[src/rtl/seq_addsub_pkg.sv]
// Shared types and sizing helpers for the multi-cycle adder/subtractor.
package seq_addsub_pkg;

  typedef enum logic [1:0] {ST_IDLE, ST_RUN, ST_DONE} state_e;

  localparam int unsigned DefWidth = 16;
  localparam int unsigned DefDigit = 4;
  localparam int unsigned NSTEPS   = DefWidth / DefDigit;

  // Step counter width; never narrower than one bit, even for a single-slice build.
  function automatic int unsigned clog2(input int unsigned n);
    return (n > 1) ? $clog2(n) : 1;
  endfunction

endpackage

[src/rtl/seq_addsub_cpa_slice.sv]
// Combinational DIGIT-bit ripple-carry slice; the top time-multiplexes one instance.
module cpa_slice #(
  parameter int unsigned DIGIT = 4
) (
  input  logic [DIGIT-1:0] a_i,
  input  logic [DIGIT-1:0] b_i,
  input  logic             cin_i,
  output logic [DIGIT-1:0] s_o,
  output logic             cout_o,
  output logic             c_msb_o
);

  logic c;

  always_comb begin
    c       = cin_i;
    c_msb_o = cin_i;
    s_o     = '0;
    for (int i = 0; i < int'(DIGIT); i++) begin
      c_msb_o = c;
      s_o[i]  = a_i[i] ^ b_i[i] ^ c;
      c       = (a_i[i] & b_i[i]) | (c & (a_i[i] ^ b_i[i]));
    end
    cout_o = c;
  end

endmodule

[src/rtl/seq_addsub.sv]
// Multi-cycle add/subtract, DIGIT bits per cycle, LSB slice first.
// Optional signed saturation of the result: define SEQ_ADDSUB_SAT_EN.
module seq_addsub
  import seq_addsub_pkg::*;
#(
  parameter int unsigned WIDTH = 16,
  parameter int unsigned DIGIT = 4
) (
  input  logic             clk,
  input  logic             rst,
  input  logic             in_valid,
  output logic             in_ready,
  input  logic             op_sub,
  input  logic [WIDTH-1:0] a,
  input  logic [WIDTH-1:0] b,
  output logic             out_valid,
  input  logic             out_ready,
  output logic [WIDTH-1:0] s,
  output logic             cout,
  output logic             ovf,
  output logic             zero
);

  localparam int unsigned NSteps = WIDTH / DIGIT;
  localparam int unsigned StepW  = clog2(NSteps);
  localparam logic [StepW-1:0] LastStep = StepW'(NSteps - 1);

  state_e           state_q;
  logic [StepW-1:0] step_q;
  logic             carry_q;
  logic [WIDTH-1:0] a_q, b_q, s_q;
  logic             cout_q, ovf_q, zero_q;

  int unsigned      base;
  logic [DIGIT-1:0] sl_a, sl_b, sl_s;
  logic             sl_cout, sl_cmsb;
  logic [WIDTH-1:0] res_wrap, res_d;
  logic             ovf_d;

  always_comb begin
    base     = int'(step_q) * DIGIT;
    sl_a     = a_q[base +: DIGIT];
    sl_b     = b_q[base +: DIGIT];
    res_wrap = s_q;
    res_wrap[base +: DIGIT] = sl_s;
    // Only meaningful on the last step, where the slice MSB is the word MSB.
    ovf_d    = sl_cmsb ^ sl_cout;
    res_d    = res_wrap;
`ifdef SEQ_ADDSUB_SAT_EN
    // On overflow the wrapped MSB is the inverse of the true sign.
    if (ovf_d) begin
      res_d = res_wrap[WIDTH-1] ? {1'b0, {(WIDTH-1){1'b1}}} : {1'b1, {(WIDTH-1){1'b0}}};
    end
`endif
  end

  cpa_slice #(
    .DIGIT(DIGIT)
  ) u_slice (
    .a_i    (sl_a),
    .b_i    (sl_b),
    .cin_i  (carry_q),
    .s_o    (sl_s),
    .cout_o (sl_cout),
    .c_msb_o(sl_cmsb)
  );

  always_ff @(posedge clk or posedge rst) begin
    if (rst) begin
      state_q <= ST_IDLE;
      step_q  <= '0;
      carry_q <= 1'b0;
      a_q     <= '0;
      b_q     <= '0;
      s_q     <= '0;
      cout_q  <= 1'b0;
      ovf_q   <= 1'b0;
      zero_q  <= 1'b0;
    end else begin
      case (state_q)
        ST_IDLE: begin
          if (in_valid) begin
            a_q     <= a;
            b_q     <= op_sub ? ~b : b;
            carry_q <= op_sub;
            step_q  <= '0;
            state_q <= ST_RUN;
          end
        end
        ST_RUN: begin
          carry_q <= sl_cout;
          if (step_q == LastStep) begin
            s_q     <= res_d;
            cout_q  <= sl_cout;
            ovf_q   <= ovf_d;
            zero_q  <= (res_d == '0);
            state_q <= ST_DONE;
          end else begin
            s_q    <= res_wrap;
            step_q <= step_q + 1'b1;
          end
        end
        ST_DONE: begin
          if (out_ready) begin
            state_q <= ST_IDLE;
          end
        end
        default: state_q <= ST_IDLE;
      endcase
    end
  end

  assign in_ready  = (state_q == ST_IDLE);
  assign out_valid = (state_q == ST_DONE);
  assign s         = s_q;
  assign cout      = cout_q;
  assign ovf       = ovf_q;
  assign zero      = zero_q;

endmodule

[config.mk]
export PLATFORM = ihp-sg13g2
export DESIGN_NAME = seq_addsub
export DESIGN_NICKNAME = d
export VERILOG_FILES = /design/src/rtl/seq_addsub_pkg.sv /design/src/rtl/seq_addsub_cpa_slice.sv /design/src/rtl/seq_addsub.sv
export SDC_FILE = /design/constraint.sdc
export NUM_CORES = 1
export LEC_CHECK = 0
export BUFFER_PORTS_ARGS = -buffer_cell sg13g2_buf_2
export CAP_MARGIN = 15
export CORE_MARGIN = 22
export CORE_UTILIZATION = 40
export CTS_CLUSTER_DIAMETER = 120
export CTS_CLUSTER_SIZE = 7
export DETAILED_ROUTE_END_ITERATION = 16
export PLACE_DENSITY = 0.61
export SETUP_SLACK_MARGIN = 0.4
export SYNTH_ARGS = -nofsm -noshare
export SYNTH_HDL_FRONTEND = slang
export SYNTH_SLANG_ARGS = --single-unit
[constraint.sdc]
create_clock -name clk -period 1.4 [get_ports clk]
set_input_delay 0.28 -clock clk [delete_from_list [all_inputs] [get_ports clk]]
set_output_delay 0.28 -clock clk [all_outputs]
set_load 0.02 [all_outputs]
-- Yosys cells after proc, flatten, opt, wreduce, memory -nomap -nowiden
Cells that the tools add are included.
W data, S select, Z words.
- add/subtract/negate cells: 2
- equality and inequality tests: 7
- shift operators: 4
- muxes and demuxes: 11
- bitwise gates (word level): 22
- reduce and logical (&&, ||, !) cells: 8
- operator list (cell ; number):
    $neg A4 Y34 ; 1
    $shift A4 B34 Y16 const A ; 1
    $shiftx A4 B34 Y16 ; 1
    $shiftx A16 B5 Y4 ; 2
    $bwmux W16 ; 1
    $logic_not A16 Y1 ; 1
    $mux W16 ; 1
    $not A16 Y16 ; 1
    $mux W2 ; 5
    $xor A1 B1 Y1 ; 9
    $and A1 B1 Y1 ; 8
    $ne A2 B2 Y1 const B ; 3
    $pmux W2 S3 ; 1
    $reduce_and A2 Y1 ; 3
    $reduce_and A3 Y1 ; 2
    $eq A2 B2 Y1 const B ; 2
    $or A1 B1 Y1 ; 4
    $pmux W2 S2 ; 1
    $add A2 B1 Y2 const B ; 1
    $eq A2 B1 Y1 const B ; 1
    $logic_not A2 Y1 ; 1
    $ne A2 B1 Y1 const B ; 1
    $pmux W1 S2 ; 1
    $reduce_bool A2 Y1 ; 1
    $mux W1 ; 1
- flip-flop bits (word level): 56
- bits of input ports: 37
- output and inout port bits: 21
- word-level logic and storage cells: 63

-- Longest topological paths before layout
Gate-level depths: netlist of the first run.
- depth in word-level cells: 12
- depth in mapped cells: 8
- mapped depth without buffers: 6

-- By module
From an unflattened synthesis of the first run, not the netlist that was laid out.
- cells, all modules: 236
- area total of the unflattened synthesis: 5067.5 µm²
- modules (own cells, without submodules) (module ; times used ; cells each ; area an instance (µm²) ; sequential area each (µm²)):
    seq_addsub ; 1 ; 209 ; 4777.3 ; 2743.4
    cpa_slice ; 1 ; 27 ; 290.3 ; 0.0

-- Worst setup path before layout of the first run
Ideal clock, no wire load.
- path type: reg-to-reg
- from: reg step_q[0]
- to: reg s_q[11], in the netlist s[11]
- setup time: 0.120 ns
- arrival: 1.372 ns
- required time: 1.280 ns
- setup slack: -0.092 ns
- cell stages (with the launch flop): 8
- path buffers: 1
- period minus slack after synthesis: 1.492 ns
- cell sequence: dfrbpq_1 -> buf_16 -> mux4_1 -> o21ai_1 -> a21oi_2 -> a221oi_1 -> xnor2_1 -> mux2_1
- longest elaborated chain between the ends: 11
- elaborated cells between the ends (all ways): 23
- classes of those cells: 1 x add/sub; 4 x shift; 1 x mux; 17 x bitwise
- RTL lines (what ; RTL line ; source):
    from (decl) ; seq_addsub.sv:29 ; logic [StepW-1:0] step_q;
    from (signal assigned) ; seq_addsub.sv:100 ; step_q <= step_q + 1'b1;
    $shiftx A16 B5 Y4 (on tied branches) ; seq_addsub.sv:42, seq_addsub.sv:43 ;
    $xor A1 B1 Y1 ; seq_addsub_cpa_slice.sv:21, seq_addsub_cpa_slice.sv:22 ;
    $and A1 B1 Y1 ; seq_addsub_cpa_slice.sv:22 ; c = (a_i[i] & b_i[i]) | (c & (a_i[i] ^ b_i[i]));
    $or A1 B1 Y1 ; seq_addsub_cpa_slice.sv:22 ;
    $and A1 B1 Y1 ; seq_addsub_cpa_slice.sv:22 ;
    $or A1 B1 Y1 ; seq_addsub_cpa_slice.sv:22 ;
    $and A1 B1 Y1 ; seq_addsub_cpa_slice.sv:22 ;
    $or A1 B1 Y1 ; seq_addsub_cpa_slice.sv:22 ;
    $xor A1 B1 Y1 ; seq_addsub_cpa_slice.sv:21 ; s_o[i] = a_i[i] ^ b_i[i] ^ c;
    $shiftx A4 B34 Y16 ; seq_addsub.sv:45 ; res_wrap[base +: DIGIT] = sl_s;
    $bwmux W16 (*) ; seq_addsub.sv:45 ;
    to (signal assigned) ; seq_addsub.sv:93 ; s_q <= res_d;
    to (signal assigned) ; seq_addsub.sv:99 ; s_q <= res_wrap;
    to (decl) ; seq_addsub.sv:31 ; logic [WIDTH-1:0] a_q, b_q, s_q;
Mark *: on every way between the ends. The rest lies on a longest branch, timed or not.
A chain may end at the register's enable or synchronous reset.

-- Final worst setup path of the first run
- from: reg step_q[0]
- to: reg ovf_q, in the netlist ovf
- longest elaborated chain between the ends: 11
- elaborated cells between the ends (all ways): 21
- classes of those cells: 1 x eq/ne; 2 x shift; 17 x bitwise; 1 x reduce/logical
- RTL lines (what ; RTL line ; source):
    $shiftx A16 B5 Y4 (on tied branches) ; seq_addsub.sv:42, seq_addsub.sv:43 ;
    $xor A1 B1 Y1 ; seq_addsub_cpa_slice.sv:22 ;
    $and A1 B1 Y1 ; seq_addsub_cpa_slice.sv:22 ;
    $or A1 B1 Y1 ; seq_addsub_cpa_slice.sv:22 ;
    $and A1 B1 Y1 ; seq_addsub_cpa_slice.sv:22 ;
    $or A1 B1 Y1 ; seq_addsub_cpa_slice.sv:22 ;
    $and A1 B1 Y1 ; seq_addsub_cpa_slice.sv:22 ;
    $or A1 B1 Y1 ; seq_addsub_cpa_slice.sv:22 ;
    $and A1 B1 Y1 ; seq_addsub_cpa_slice.sv:22 ;
    $or A1 B1 Y1 ; seq_addsub_cpa_slice.sv:22 ;
    $xor A1 B1 Y1 ; seq_addsub.sv:47 ; ovf_d = sl_cmsb ^ sl_cout;
    to (signal assigned) ; seq_addsub.sv:95 ; ovf_q <= ovf_d;
    to (decl) ; seq_addsub.sv:32 ; logic cout_q, ovf_q, zero_q;
Parallel ways exist; a longest one is shown, timed or not.

==> results of run 1 <==
worst reg2reg max path: cells and delay by family (launching register included):
family,cells,stage delay [ns]
muxes,3,0.54
AOI/OAI and AO/OA,3,0.45
DFF,1,0.27
buffers and inverters,1,0.14
routing by layer:
layer,vias up,global-route usage,share of wire
Metal1,1054,-,-
Metal2,839,0.118,0.52
Metal3,10,0.0873,0.48
Metal4,0,0,0.0055
Metal5,-,0,0
synthesized netlist by cell type (2+ instances only):
master / count
mux2_1: 35
a21oi_1: 3
xor2_1: 2
buf_1: 9
nor3_1: 5
mux4_1: 8
o21ai_1: 27
nand2b_1: 4
nor2_1: 4
xnor2_1: 22
nand2_1: 22
nor2b_1: 2
dfrbpq_1: 56
inv_1: 5
nand3_1: 2
a21o_1: 3
final timing paths:
kind,start,endpoint,slack (ns),depth (start not counted)
hold / removal,a[11],a_q[11]$_DFFE_PP0P_,0.23,2
setup / recovery,step_q[0]$_DFFE_PP0P_,ovf$_DFFE_PP0P_,-0.11,7
setup reg to reg,step_q[0]$_DFFE_PP0P_,ovf$_DFFE_PP0P_,-0.11,7
hold reg to reg,cout$_DFFE_PP0P_,cout$_DFFE_PP0P_,0.29,2
min in group asynchronous,rst,a_q[4]$_DFFE_PP0P_,0.29,2
max in group asynchronous,rst,carry_q$_DFFE_PP0P_,0.76,4
registers in the layout (all words and copies together), names as in the netlist:
name,cells
zero,1
s,16
b_q,16
a_q,16
state_q,2
step_q,2
cout,1
carry_q,1
ovf,1
through the flow:
step,worst slack (ns),std cells,setup TNS [ns],instance area (um2),hold slack [ns]
final,-0.109,331,-0.433,5970,0.229
after CTS,-0.127,326,-0.576,5860,0.218
after global placement,-0.0979,308,-0.496,5650,0.274
after global routing,-0.232,331,-1.42,5970,0.198
after floorplan,-0.0671,222,-0.353,4960,0.262
after detailed placement,-0.126,308,-0.776,5650,0.277
what timing repair did:
action,CTS,global route
setup endpoints to repair,43,50
gates resized for setup,8,12
pin swaps,3,2
hold endpoints to repair,0,0
setup buffers,2,5
kinds of logic (layout without fill, tap and decap cells):
kind of cell,Yosys count,after routing,share of synthesized area
compound gates,36,36,0.0709
xor+xnor,24,24,0.0706
buf+inv,16,125,0.0298
flops,56,56,0.556
mux,43,43,0.190
simple gates,47,47,0.0824
area by class of cell:
| cell class | instances | area share |
|---|---|---|
| clock buffers | 16 | 0.0304 |
| flip-flops and latches | 56 | 0.460 |
| multi-input cells | 150 | 0.345 |
| repair buffers | 104 | 0.159 |
| inverters | 5 | 0.00517 |
==> summary.txt, run 1 <==
crit path kind -> reg2reg
Critical Path End Type -> flop
CP bufs+invs -> 1
FF+latch count, synth -> 56
Req. time, crit path -> 1.53 ns
Die Ht -> 155 um
Core ar. -> 12200 um2
max-fanout violation count -> 0
Yosys top cell by area -> dfrbpq_1
Initial Util -> 0.406
endpoints failing setup -> 8
commonest non-fill, non-tap cells in the layout -> buf_2 (70), dfrbpq_1 (54), buf_1 (37)
initial antenna violation count -> 0
average cell area after synthesis -> 22.2 um2
commonest non-fill, non-tap cell in the layout -> buf_2
vias per cell -> 5.75
io pins -> 58
Worst Setup Slack, final -> -0.109 ns
Tapcell Cnt -> 0
Synth top area share -> 0.556
CTS tree -> built
library cells used by synthesis -> 29
via count -> 1903
Slew @ Worst Pin -> 0.212 ns
Post-CTS Hold Buffers -> 0
Metal2 WL -> 4500 um
Hold Fails Final Rpt -> 0
Worst Setup Start Kind -> flop
grt ovf -> 0
critical path fanouts, max -> 7
sequential share of the synthesized area -> 0.556
vias in the first global route -> 2119
antenna fix cells -> 0
Metal3 routed WL -> 4120 um
first-pass GRT wire length -> 13400 um
main flop type after synthesis -> dfrbpq_1
# H-tree levels -> 3
clock sink total -> 56
Final Core Density -> 0.491
top post-synthesis cells by area -> dfrbpq_1 (56%), mux2_1 (13%), xnor2_1 (6.5%)
CP top delay family -> multiplexers
Detailed Place HPWL -> 6930 um
syn nets -> 259
hold crit path type -> in2reg
RSZ-0062 raised after global routing -> true
first drt pass iteration count -> 4
root buffer cell -> buf_4
drt initial violations -> 112
Crit path largest cell delay -> 0.28 ns
post-route ant nets -> 0
Layout Nets -> 363
status -> complete, but fails checks
share of cells above drive strength 1 -> 0.278
f_max -> 663 MHz
fillcell total -> 719
worst skew pair latency -> 0.24 ns
CP max stage cell -> mux4_1
Clk pin slew, worst setup/hold paths -> 0.05 ns
Placer Congestion -> 0.511
failing checks -> negative setup slack
Wirelength per Cell -> 26.2 um
drc violations -> 0
Die X -> 155 um
relative slew slack -> 0.915
critical path cell sequence -> mux4_1 > o21ai_1 > a21oi_2 > a221oi_1 > buf_2 > mux2_1 > mux2_1
row count -> 29
area of the multi-input gates -> 2060 um2
Crit path top cell by count -> mux2_1
area delta synth->final -> 20.9%
post-layout minimum cycle time -> 1.51 ns
port buffer count -> 57
final period utilization -> 1.08
clk buf depth -> 2
Metal4 wire len -> 48 um
DIE AREA -> 24000 um2
GRT Resource Usage Total -> 0.0504
Cell Area, Synth -> 4940 um2
Mapped Cells -> 222
Max Slew Vio Count -> 0
storage element area -> 2750 um2
Num CTS Buffers -> 9
synth warn -> 1
clk_skew -> 0.00376 ns
pin count of the biggest net entering global routing -> 9
Routed WL -> 8670 um
CP arrival -> 1.64 ns
max cap viols -> 0
Power of run 1 is not shown: default switching activity piles up to over one toggle a cycle in this logic, so the estimate is an artifact.
==> run 2: changes to the inputs <==
Settings changed: GPL_ROUTABILITY_DRIVEN set to 0, PLACE_DENSITY 0.61 to not set.
==> run 2 against run 1 <==
Net effect:
- the run still ends with negative setup slack unresolved
- design area increased by 1.8%
- die area unchanged
- via count increased by 0.68%
- flip-flop and latch count unchanged
- non-clock buffer count increased by 5
==> summary.txt, run 2 (same netlist as run 1, synthesis figures left out) <==
Core ar. -> 12200 um2
setup TNS -> -0.528 ns
Critical Path End Type -> flop
post-route ant nets -> 0
fillcell total -> 714
Worst Setup Slack, final -> -0.0807 ns
Worst Setup Start Kind -> flop
max cap viols -> 0
final period utilization -> 1.06
Req. time, crit path -> 1.53 ns
GRT Resource Usage Total -> 0.0522
vias in the first global route -> 2130
pin count of the biggest net entering global routing -> 9
first-pass GRT wire length -> 13800 um
first drt pass iteration count -> 4
commonest non-fill, non-tap cells in the layout -> buf_2 (70), dfrbpq_1 (52), buf_1 (38)
endpoints failing setup -> 13
row count -> 29
crit path kind -> reg2reg
drt initial violations -> 56
RSZ-0062 raised after global routing -> true
Routed WL -> 8980 um
Clk pin slew, worst setup/hold paths -> 0.05 ns
area delta synth->final -> 23.0%
initial antenna violation count -> 0
clk_skew -> 0.00366 ns
post-layout minimum cycle time -> 1.48 ns
CP arrival -> 1.61 ns
io pins -> 58
Metal3 routed WL -> 4150 um
share of cells above drive strength 1 -> 0.295
Wirelength per Cell -> 26.7 um
Metal4 wire len -> 101 um
drc violations -> 0
clock sink total -> 56
Die Ht -> 155 um
antenna fix cells -> 0
max layer used -> Metal4
Num CTS Buffers -> 9
clk buf depth -> 2
Hold Fails Final Rpt -> 0
vias per cell -> 5.70
max-fanout violation count -> 0
f_max -> 675 MHz
Slew @ Worst Pin -> 0.237 ns
Final Instance Area -> 6070 um2
critical path fanouts, max -> 6
root buffer cell -> buf_4
status -> complete, but fails checks
Max Slew Vio Count -> 0
failing checks -> negative setup slack
commonest non-fill, non-tap cell in the layout -> buf_2
Layout Nets -> 368
DIE AREA -> 24000 um2
port buffer count -> 57
relative slew slack -> 0.905
via count -> 1916
Initial Util -> 0.406
Worst R2R Setup Slack -> -0.08 ns
hold crit path type -> in2reg
Metal2 WL -> 4730 um
Placement Cell Area -> 5680 um2
CTS tree -> built
Hold Startpoint -> a[4]
reg2reg start -> step_q[0]$_DFFE_PP0P_
Detailed Place HPWL -> 7140 um
Post-CTS Hold Buffers -> 0
worst setup path startpoint -> step_q[0]$_DFFE_PP0P_
Tapcell Cnt -> 0
worst skew pair latency -> 0.24 ns
grt ovf -> 0
Die X -> 155 um
# H-tree levels -> 3
==> run 2: cell types whose count changed in the layout (fill, tap and decap cells not counted), sizes merged <==
cell	delta
buf	+5
==> run 2: final timing paths <==
path / cells after the start / to
max: 8 / s[7]$_DFFE_PP0P_
min: 2 / a_q[4]$_DFFE_PP0P_
max reg2reg: 8 / s[7]$_DFFE_PP0P_
min reg2reg: 2 / b_q[0]$_DFFE_PP0P_
max in group asynchronous: 4 / s[13]$_DFFE_PP0P_
min in group asynchronous: 3 / b_q[5]$_DFFE_PP0P_
==> run 2: routing by layer <==
layer   vias up  global-route usage
Metal5        -                   0
Metal1     1067                   -
Metal2      828               0.125
Metal4        0                   0
Metal3       21              0.0877
==> run 2: what timing repair did <==
| item | in CTS | in global routing |
|---|---|---|
| resized for setup | 13 | 14 |
| hold endpoints to repair | 0 | 0 |
| setup buffers | 4 | 6 |
| setup endpoints to repair | 48 | 45 |
| pin swaps | 6 | 5 |
==> run 2: layout make-up <==
type,instances,area [um2],share of cell area
repair buffers,109,1040,0.171
inverters,5,29.0,0.00478
clock buffers,16,181,0.0299
multi-input cells,150,2070,0.341
flip-flops and latches,56,2750,0.453
==> run 2: worst max-delay path, stage by stage (launching register included) <==
cell and delay [ns]:
dfrbpq_2 0.27, mux4_1 0.30, o21ai_1 0.15, a21oi_2 0.09, a221oi_1 0.15, buf_2 0.12, xnor2_1 0.09, buf_2 0.11
mux2_1 0.09
==> run 2: per-stage QoR <==
step                      setup slack, ns  hold slack [ns]  std cells  utilization
after floorplan                   -0.0671            0.262        222            -
after global routing               -0.163            0.199        336        0.499
after global placement            -0.0710            0.276        310        0.467
final                             -0.0807            0.224        336        0.499
after CTS                         -0.0734            0.208        330        0.489
after detailed placement           -0.111            0.277        310        0.467
Power of run 2 is left out for the same reason.
==> run 3: changes to the inputs <==
Settings changed: CAP_MARGIN 15 to 20, SKIP_LAST_GASP set to 1.
==> run 3 against run 2 <==
Net effect:
- the run still ends with negative setup slack unresolved
- setup slack unchanged
- final cell count unchanged
- first-iteration DRC count unchanged
- routed wire length barely moved
- non-clock buffer count unchanged
- global-route usage is the same
- critical path type unchanged
- largest cell class unchanged
- highest routed layer unchanged
==> summary.txt, run 3 (same netlist as run 1, synthesis figures left out) <==
pin count of the biggest net entering global routing -> 9
Hold Fails Final Rpt -> 0
commonest non-fill, non-tap cells in the layout -> buf_2 (69), dfrbpq_1 (52), buf_1 (39)
Critical Path End Type -> flop
Req. time, crit path -> 1.53 ns
drc violations -> 0
Worst R2R Setup Slack -> -0.08 ns
Layout Nets -> 368
DP Worst Slack -> -0.111 ns
vias in the first global route -> 2130
Slew @ Worst Pin -> 0.237 ns
f_max -> 675 MHz
CP max stage cell -> mux4_1
CP bufs+invs -> 2
Core ar. -> 12200 um2
commonest non-fill, non-tap cell in the layout -> buf_2
Placement Cell Area -> 5680 um2
Final Instance Area -> 6070 um2
relative slew slack -> 0.905
Die Ht -> 155 um
status -> complete, but fails checks
Routed WL -> 8980 um
Wirelength per Cell -> 26.7 um
Tapcell Cnt -> 0
first drt pass iteration count -> 4
Num CTS Buffers -> 9
CTS tree -> built
RSZ-0062 raised after global routing -> true
fillcell total -> 714
port buffer count -> 57
hold crit path type -> in2reg
Crit path top cell by count -> buf_2
Clk pin slew, worst setup/hold paths -> 0.05 ns
critical path fanouts, max -> 6
final period utilization -> 1.06
first-pass GRT wire length -> 13800 um
row count -> 29
CP arrival -> 1.61 ns
hold depth -> 2
Max Slew Vio Count -> 0
worst skew pair latency -> 0.24 ns
grt ovf -> 0
Worst Setup Slack, final -> -0.0807 ns
Detailed Place HPWL -> 7140 um
Die X -> 155 um
io pins -> 58
clk buf depth -> 2
reg2reg path depth -> 8
root buffer cell -> buf_4
reg2reg end -> s[7]$_DFFE_PP0P_
hold endpoint -> a_q[4]$_DFFE_PP0P_
CP top delay family -> multiplexers
# H-tree levels -> 3
GRT Resource Usage Total -> 0.0522
Crit path largest cell delay -> 0.30 ns
area delta synth->final -> 23.0%
antenna fix cells -> 0
crit path kind -> reg2reg
max cap viols -> 0
vias per cell -> 5.71
endpoints failing setup -> 13
post-layout minimum cycle time -> 1.48 ns
drt initial violations -> 56
clk_skew -> 0.00366 ns
share of cells above drive strength 1 -> 0.292
via count -> 1917
initial antenna violation count -> 0
max-fanout violation count -> 0
failing checks -> negative setup slack
Initial Util -> 0.406
Worst Setup Start Kind -> flop
critical path cell sequence -> mux4_1 > o21ai_1 > a21oi_2 > a221oi_1 > buf_2 > xnor2_1 > buf_2 > mux2_1
DIE AREA -> 24000 um2
clock sink total -> 56
reg2reg start -> step_q[0]$_DFFE_PP0P_
post-route ant nets -> 0
Hold Startpoint -> a[4]
==> run 3: cell count changes in the layout (fill, tap and decap cells not counted) <==
cell / previous run / this run
buf_1: 38 / 39
buf_2: 70 / 69
==> run 3: cell type report <==
cell class / instances / area, um2 / area share
clock buffer: 16 / 181 / 0.0299
inverter: 5 / 29.0 / 0.00478
multi-input combinational: 150 / 2070 / 0.341
sequential: 56 / 2750 / 0.453
timing repair buffer: 109 / 1040 / 0.171
==> run 3: what timing repair did <==
item                                    CTS  global route
gates resized for setup                  13            13
pin swaps                                 6             5
hold buffers                              0             0
cloned                                    0             0
setup buffers                             4             6
endpoints found under the setup margin   48            45
==> run 3: per-stage QoR <==
step            util  TNS (ns)  instances  hold WS, ns
2_1_floorplan      -    -0.353        222        0.262
3_3_place_gp   0.467    -0.337        310        0.276
3_5_place_dp   0.467    -0.572        310        0.277
4_1_cts        0.489    -0.384        330        0.208
5_1_grt        0.499     -1.63        336        0.199
6_report       0.499    -0.528        336        0.224
==> run 3: worst reg2reg max path, delay by kind of cell, from the launching register on <==
family | cells | stage delay (ns)
XOR/XNOR | 1 | 0.09
flip-flops | 1 | 0.27
AO/OA/AOI/OAI | 3 | 0.39
buffers and inverters | 2 | 0.23
multiplexers | 2 | 0.39
==> run 3: worst max path at each step <==
stage                     startpoint                 to  slack (ns)  depth (start not counted)
4_1_cts        step_q[0]$_DFFE_PP0P_   s[3]$_DFFE_PP0P_       -0.07                          8
2_1_floorplan  step_q[0]$_DFFE_PP0P_  s[11]$_DFFE_PP0P_       -0.07                          7
3_3_place_gp   step_q[0]$_DFFE_PP0P_   s[3]$_DFFE_PP0P_       -0.07                          7
6_report       step_q[0]$_DFFE_PP0P_   s[7]$_DFFE_PP0P_       -0.08                          8
5_1_grt        step_q[0]$_DFFE_PP0P_   s[7]$_DFFE_PP0P_       -0.16                          8
3_5_place_dp   step_q[0]$_DFFE_PP0P_   s[3]$_DFFE_PP0P_       -0.11                          7
==> run 3: routing by layer <==
metal	GRT usage	wire length (um)
Metal2	0.125	4730
Metal3	0.0877	4150
Metal4	0	101
Metal5	0	0
Power of run 3 is left out for the same reason.
